`config.mk`:
```
export PLATFORM = ihp-sg13g2
export DESIGN_NAME = branch_trace_driver_flat
export DESIGN_NICKNAME = d
export VERILOG_FILES = /design/src/rtl/branch_trace_driver_pkg.sv /design/src/rtl/branch_trace_driver_if.sv /design/src/rtl/branch_trace_driver_sat_counter.sv /design/src/rtl/branch_trace_driver.sv /design/src/flat_wrapper.sv
export SDC_FILE = /design/constraint.sdc
export NUM_CORES = 1
export LEC_CHECK = 0
export ABC_AREA = 1
export BUFFER_PORTS_ARGS = -buffer_cell sg13g2_buf_2
export CORE_MARGIN = 20
export CORE_UTILIZATION = 40
export CTS_BUF_LIST = sg13g2_buf_4
export CTS_CLUSTER_SIZE = 4
export DETAILED_ROUTE_END_ITERATION = 8
export MAX_ROUTING_LAYER = Metal4
export PLACE_DENSITY_LB_ADDON = 0.2
export SLEW_MARGIN = 20
export SYNTH_ARGS = -nofsm -noshare
export SYNTH_HDL_FRONTEND = slang
export SYNTH_SLANG_ARGS = --single-unit
```
`constraint.sdc`:
```
create_clock -name clk -period 2.8 [get_ports clk]
set_input_delay 0.28 -clock clk [delete_from_list [all_inputs] [get_ports clk]]
set_output_delay 0.28 -clock clk [all_outputs]
set_load 0.03 [all_outputs]
```
`src/rtl/branch_trace_driver_pkg.sv`:
```
// branch_pkg: definitions shared by the trace driver, its bus interface and
// the predictor under evaluation.
//   state_e  : driver run state (IDLE, RUN, FLUSH, DONE)
//   IP_W_DEF : default instruction-pointer width, equal to the predictor's input_ip
package branch_pkg;

    localparam int IP_W_DEF = 64;

    typedef enum logic [1:0] {
        IDLE  = 2'd0,
        RUN   = 2'd1,
        FLUSH = 2'd2,
        DONE  = 2'd3
    } state_e;

endpackage

```
`src/rtl/branch_trace_driver_if.sv`:
```
// branch_trace_driver_if: trace-entry handshake plus predictor step bus.
//   trace_valid/ready/ip/taken/last : trace source -> driver
//   pred_step/ip/taken              : driver -> predictor (step = clock enable)
//   pred_prediction                 : predictor -> driver (registered prediction)
// Modports:
//   master : trace source and predictor side (the driver's environment)
//   slave  : branch_trace_driver side
interface branch_trace_driver_if
    import branch_pkg::*;
#(
    parameter int IP_W = IP_W_DEF
) ();
    logic            trace_valid;
    logic            trace_ready;
    logic [IP_W-1:0] trace_ip;
    logic            trace_taken;
    logic            trace_last;
    logic            pred_step;
    logic [IP_W-1:0] pred_ip;
    logic            pred_taken;
    logic            pred_prediction;

    modport master (
        output trace_valid, trace_ip, trace_taken, trace_last, pred_prediction,
        input  trace_ready, pred_step, pred_ip, pred_taken
    );

    modport slave (
        input  trace_valid, trace_ip, trace_taken, trace_last, pred_prediction,
        output trace_ready, pred_step, pred_ip, pred_taken
    );
endinterface

```
`src/rtl/branch_trace_driver_sat_counter.sv`:
```
// sat_counter: CNT_W-bit up counter that holds at all-ones instead of wrapping.
//   clk, reset : clock, synchronous active-high reset
//   clr_i      : synchronous clear (wins over inc_i)
//   inc_i      : add one this edge unless already saturated
//   count_o    : current count
module sat_counter #(
    parameter int CNT_W = 32
) (
    input  logic             clk,
    input  logic             reset,
    input  logic             clr_i,
    input  logic             inc_i,
    output logic [CNT_W-1:0] count_o
);
    logic [CNT_W-1:0] count_q;

    always_ff @(posedge clk) begin
        if (reset || clr_i) begin
            count_q <= '0;
        end else if (inc_i && (count_q != {CNT_W{1'b1}})) begin
            count_q <= count_q + 1'b1;
        end
    end

    assign count_o = count_q;
endmodule

```
`src/rtl/branch_trace_driver.sv`:
```
// branch_trace_driver: replays a recorded branch trace into a predictor and
// scores it.
//   clk, reset        : clock, synchronous active-high reset
//   start             : one-cycle pulse, begins a run from IDLE or DONE
//   bus (slave)       : trace handshake in, predictor step bus out
//   branch_count      : entries scored (saturating)
//   mispredict_count  : entries whose prediction differed from the outcome
//   done              : run complete, counts are final
module branch_trace_driver
    import branch_pkg::*;
#(
    parameter int CNT_W = 32,
    parameter int IP_W  = IP_W_DEF
) (
    input  logic                  clk,
    input  logic                  reset,
    input  logic                  start,
    branch_trace_driver_if.slave  bus,
    output logic [CNT_W-1:0]      branch_count,
    output logic [CNT_W-1:0]      mispredict_count,
    output logic                  done
);
    state_e          state_q;
    state_e          state_d;
    logic            handshake;
    logic            run_start;
    logic            prev_taken_q;   // outcome of the previous stepped branch
    logic [IP_W-1:0] last_ip_q;      // ip of the previous stepped branch, replayed in FLUSH
    logic            exp_taken_q;    // outcome the prediction of the next cycle is scored against
    logic            cmp_pending_q;  // a step happened last edge; its prediction is visible now
    logic            mispredict;

    assign handshake = (state_q == RUN) && bus.trace_valid;
    assign run_start = start && ((state_q == IDLE) || (state_q == DONE));

    // State register
    always_ff @(posedge clk) begin
        if (reset) begin
            state_q <= IDLE;
        end else begin
            state_q <= state_d;
        end
    end

    // Next-state logic
    always_comb begin
        state_d = state_q;
        case (state_q)
            IDLE:    if (start) state_d = RUN;
            RUN:     if (handshake && bus.trace_last) state_d = FLUSH;
            FLUSH:   state_d = DONE;
            DONE:    if (start) state_d = RUN;
            default: state_d = IDLE;
        endcase
    end

    // Output logic. FLUSH re-presents the final branch so the predictor can
    // train on its outcome; that step is never scored.
    always_comb begin
        bus.trace_ready = 1'b0;
        bus.pred_step   = 1'b0;
        bus.pred_ip     = '0;
        bus.pred_taken  = 1'b0;
        done            = 1'b0;
        case (state_q)
            RUN: begin
                bus.trace_ready = 1'b1;
                if (handshake) begin
                    bus.pred_step  = 1'b1;
                    bus.pred_ip    = bus.trace_ip;
                    bus.pred_taken = prev_taken_q;
                end
            end
            FLUSH: begin
                bus.pred_step  = 1'b1;
                bus.pred_ip    = last_ip_q;
                bus.pred_taken = prev_taken_q;
            end
            DONE:    done = 1'b1;
            default: ;
        endcase
    end

    // Step bookkeeping
    always_ff @(posedge clk) begin
        if (reset) begin
            prev_taken_q  <= 1'b0;
            last_ip_q     <= '0;
            exp_taken_q   <= 1'b0;
            cmp_pending_q <= 1'b0;
        end else begin
            cmp_pending_q <= handshake;
            if (handshake) begin
                prev_taken_q <= bus.trace_taken;
                last_ip_q    <= bus.trace_ip;
                exp_taken_q  <= bus.trace_taken;
            end else if (run_start) begin
                prev_taken_q <= 1'b0;
            end
        end
    end

    assign mispredict = cmp_pending_q && (bus.pred_prediction != exp_taken_q);

    sat_counter #(.CNT_W(CNT_W)) u_branch_cnt (
        .clk     (clk),
        .reset   (reset),
        .clr_i   (run_start),
        .inc_i   (cmp_pending_q),
        .count_o (branch_count)
    );

    sat_counter #(.CNT_W(CNT_W)) u_mispredict_cnt (
        .clk     (clk),
        .reset   (reset),
        .clr_i   (run_start),
        .inc_i   (mispredict),
        .count_o (mispredict_count)
    );
endmodule

```
`src/flat_wrapper.sv`:
```
// flat-port wrapper written by rule: the top's interface ports become plain ports
module branch_trace_driver_flat import branch_pkg::*;
#(
    parameter int CNT_W = 32,
    parameter int IP_W  = IP_W_DEF
)
  (clk, reset, start, branch_count, mispredict_count, done, bus_trace_valid, bus_trace_ip, bus_trace_taken, bus_trace_last, bus_pred_prediction, bus_trace_ready, bus_pred_step, bus_pred_ip, bus_pred_taken);
  branch_trace_driver_if #(.IP_W(IP_W)) bus_i ();
  input  logic clk;
  input  logic reset;
  input  logic start;
  output logic [CNT_W-1:0] branch_count;
  output logic [CNT_W-1:0] mispredict_count;
  output logic done;
  input wire logic [$bits(bus_i.trace_valid)-1:0] bus_trace_valid;
  input wire logic [$bits(bus_i.trace_ip)-1:0] bus_trace_ip;
  input wire logic [$bits(bus_i.trace_taken)-1:0] bus_trace_taken;
  input wire logic [$bits(bus_i.trace_last)-1:0] bus_trace_last;
  input wire logic [$bits(bus_i.pred_prediction)-1:0] bus_pred_prediction;
  output wire logic [$bits(bus_i.trace_ready)-1:0] bus_trace_ready;
  output wire logic [$bits(bus_i.pred_step)-1:0] bus_pred_step;
  output wire logic [$bits(bus_i.pred_ip)-1:0] bus_pred_ip;
  output wire logic [$bits(bus_i.pred_taken)-1:0] bus_pred_taken;
  assign bus_i.trace_valid = bus_trace_valid;
  assign bus_i.trace_ip = bus_trace_ip;
  assign bus_i.trace_taken = bus_trace_taken;
  assign bus_i.trace_last = bus_trace_last;
  assign bus_i.pred_prediction = bus_pred_prediction;
  assign bus_trace_ready = bus_i.trace_ready;
  assign bus_pred_step = bus_i.pred_step;
  assign bus_pred_ip = bus_i.pred_ip;
  assign bus_pred_taken = bus_i.pred_taken;
  branch_trace_driver #(.CNT_W(CNT_W), .IP_W(IP_W)) u_core (.clk(clk), .reset(reset), .start(start), .bus(bus_i), .branch_count(branch_count), .mispredict_count(mispredict_count), .done(done));
endmodule
```
==> metrics <==
core area=0.0296 mm2; FF/Latch Area=0.00652 mm2; Worst slew margin=0.861; First DRT Iteration DRCs=204; layout cell share with drive strength beyond 1=0.217; fmax=0.401 GHz; Synth cell types=29; DR vias=6224; fraction of post-synthesis cell area in the top cell type by area=0.537; setup tns final=0 ps; Clock Sinks=133; Setup CP Type=reg2reg; vias in the first global route=6377; most numerous cell in the Yosys netlist=nand2_1; initial antenna violation count=0; HPWL after DPL=21200 um; crit-path leading delay family=simple AND/OR/NAND/NOR gates; Synth area leader=dfrbpq_1; max_cap viols=0; diodes inserted=0; Rows=45; die area=0.0459 mm2; Max Used Layer=Metal4; Metal2 WL=14000 um; Final Max Slew Viols=0; Setup crit start kind=flip-flop; die span in x=214 um; Final period util=0.890; Post-Syn Instances=844; Starting Density=0.411; Filler cells=1802; pin count of the biggest net entering global routing=17; WP buf/inv=1; Critical-path top delay cell=dfrbpq_1; H-tree depth=5; post-route ant nets=0; Root Buffer=buf_4; hold_buf cts=0; CTS Buffer Depth=3; crit-path max cell delay=210 ps; NumNets Final=1316; Final Skew=11.8 ps; WL/cell=21.2 um; first-pass GRT wire length=41900 um; ys flop type=dfrbpq_1; Seq/Total Area, Yosys=0.537; gr usage total=0.109; wire length on Metal4=341 um; failing checks=max-fanout violations; IO Pins=203; FF-to-FF setup slack=310 ps; Worst-Margin Slew=350 ps; post-route cell area=0.0158 mm2; Synth Warn #=1; CP max FO=7; drt pass-1 iters=4; routed wire length=26400 um; vias per cell=4.99; CTS tree=built; I/O Buffers=202; crit path capture type=flip-flop; Crit path arrival time=2730 ps; final hold vios=0; commonest cells in the synthesized netlist=nand2_1, dfrbpq_1, inv_1; Mapped Area=0.0121 mm2; Pleak=909 nW; synth top area cells=dfrbpq_1, nand2_1, a21oi_1; Die Ht=214 um; # DRC=0; Crit path top cell by count=nand2_2; Register-to-Register Path Depth=21; VDD IR max=3.53 mV; insertion delay to the later sink of the worst-skew pair=380 ps; tap cells=0; pwr/cell area=264 mW/mm2; worst path cell trace=nand2_2, nor2b_2, nand2_2, nor2_2, nand2_2, nor2_2, nand2_2, nor2_2, nand2_2, nor2_2, nand3_1, nor3_2, nand2_2, nor3_2, nand3_1, nor2_2, nand2_1, nand2b_2, buf_1, nor2b_1, nor3_1; Tmin final=2490 ps; Routed Metal3 length=12100 um; status=finished with violations; WP data required=3040 ps; Post-Syn Area per Cell=14.4 um2; Clk pin slew, worst setup/hold paths=40 ps; Multi-input gate area=0.00461 mm2; HP Class=in2reg; synth-to-layout area growth=29.8%; gp weighted congestion=0.728; setup violators final=0; max-fanout violation count=1; number of synthesized register bits=133; CTS Buf Count=49; Levels on crit path=21; grt total ovfl=0; RSZ-0062 raised after global routing=no; WHS Path Cells=2; dpl cell area=0.0150 mm2
## final timing paths
| check | start | endpoint |
|---|---|---|
| hold / removal | reset | u_core.last_ip_q[46] |
| setup / recovery | u_core.u_mispredict_cnt.count_o[1] | u_core.u_mispredict_cnt.count_o[0] |
| setup reg to reg | u_core.u_mispredict_cnt.count_o[1] | u_core.u_mispredict_cnt.count_o[0] |
| hold reg to reg | u_core.u_mispredict_cnt.count_o[2] | u_core.u_mispredict_cnt.count_o[2] |
## power breakdown
part           total, mW  internal (mW)  switching (mW)
combinational      0.369          0.117           0.252
sequential          2.66           2.64          0.0185
clock               1.14          0.642           0.494
## area by class of cell
cell class,count,area share
Multi-Input combinational cell,544,0.292
Clock inverter,5,0.00173
Inverter,125,0.0433
Timing Repair Buffer,259,0.143
Clock buffer,49,0.0451
Sequential cell,133,0.414
Tie cell,133,0.0613
## logic make-up after synthesis
| group | after synthesis | synth area share |
|---|---|---|
| AO/OA/AOI/OAI | 188 | 0.141 |
| XOR/XNOR | 4 | 0.00478 |
| flip-flops | 133 | 0.537 |
| AND/OR/NAND/NOR | 352 | 0.233 |
| buffers and inverters | 166 | 0.0837 |
| other | 1 | 0.000598 |
## metrics by stage
stage | setup WS (ps) | total power, mW | instances | utilization | hold slack (ps)
3_5_place_dp | 312 | 3.06 | 1194 | 0.508 | 295
3_3_place_gp | 410 | 3.05 | 1194 | 0.508 | 287
5_1_grt | 7.47 | 4.34 | 1248 | 0.533 | 32.4
4_1_cts | 271 | 4.20 | 1248 | 0.533 | 58.6
6_report | 309 | 4.16 | 1248 | 0.533 | 86.1
2_1_floorplan | 597 | 2.91 | 976 | - | 281
## layer usage
layer   vias to the layer above  track usage
Metal1                     3462            -
Metal2                     2712        0.194
Metal3                       50        0.127
Metal5                        -            -
Metal4                        0     0.000680
## what timing repair did
| action | in CTS | in global routing |
|---|---|---|
| setup endpoints to repair | 0 | 3 |
| gates resized for setup | 0 | 1 |
| setup buffers | 0 | 0 |
## registers in the layout, indices dropped and copies added (netlist names)
name	cells
u_core.cmp_pending_q	1
u_core.u_mispredict_cnt.count_o	32
u_core.exp_taken_q	1
u_core.state_q	2
u_core.last_ip_q	64
u_core.prev_taken_q	1
u_core.u_branch_cnt.count_o	32
## layout by cell type (no fill, tap or decap), types with 3 or more instances in the layout
cell      synthesis  final
a21oi_1         107    107
and2_1            4      4
buf_1            35     57
buf_2             3    202
buf_4             2     49
dfrbpq_1        133    133
inv_1           124    129
nand2_1         186    186
nand2_2           6      6
nand2b_1          7      7
nand3_1          16     16
nand4_1           7      7
nor2_1           60     60
nor2_2            6      6
nor2b_1          17     17
nor3_1           33     32
nor3_2            2      3
o21ai_1          79     79
tiehi             1    133
xnor2_1           4      4
(Power assumes the default switching activity.)
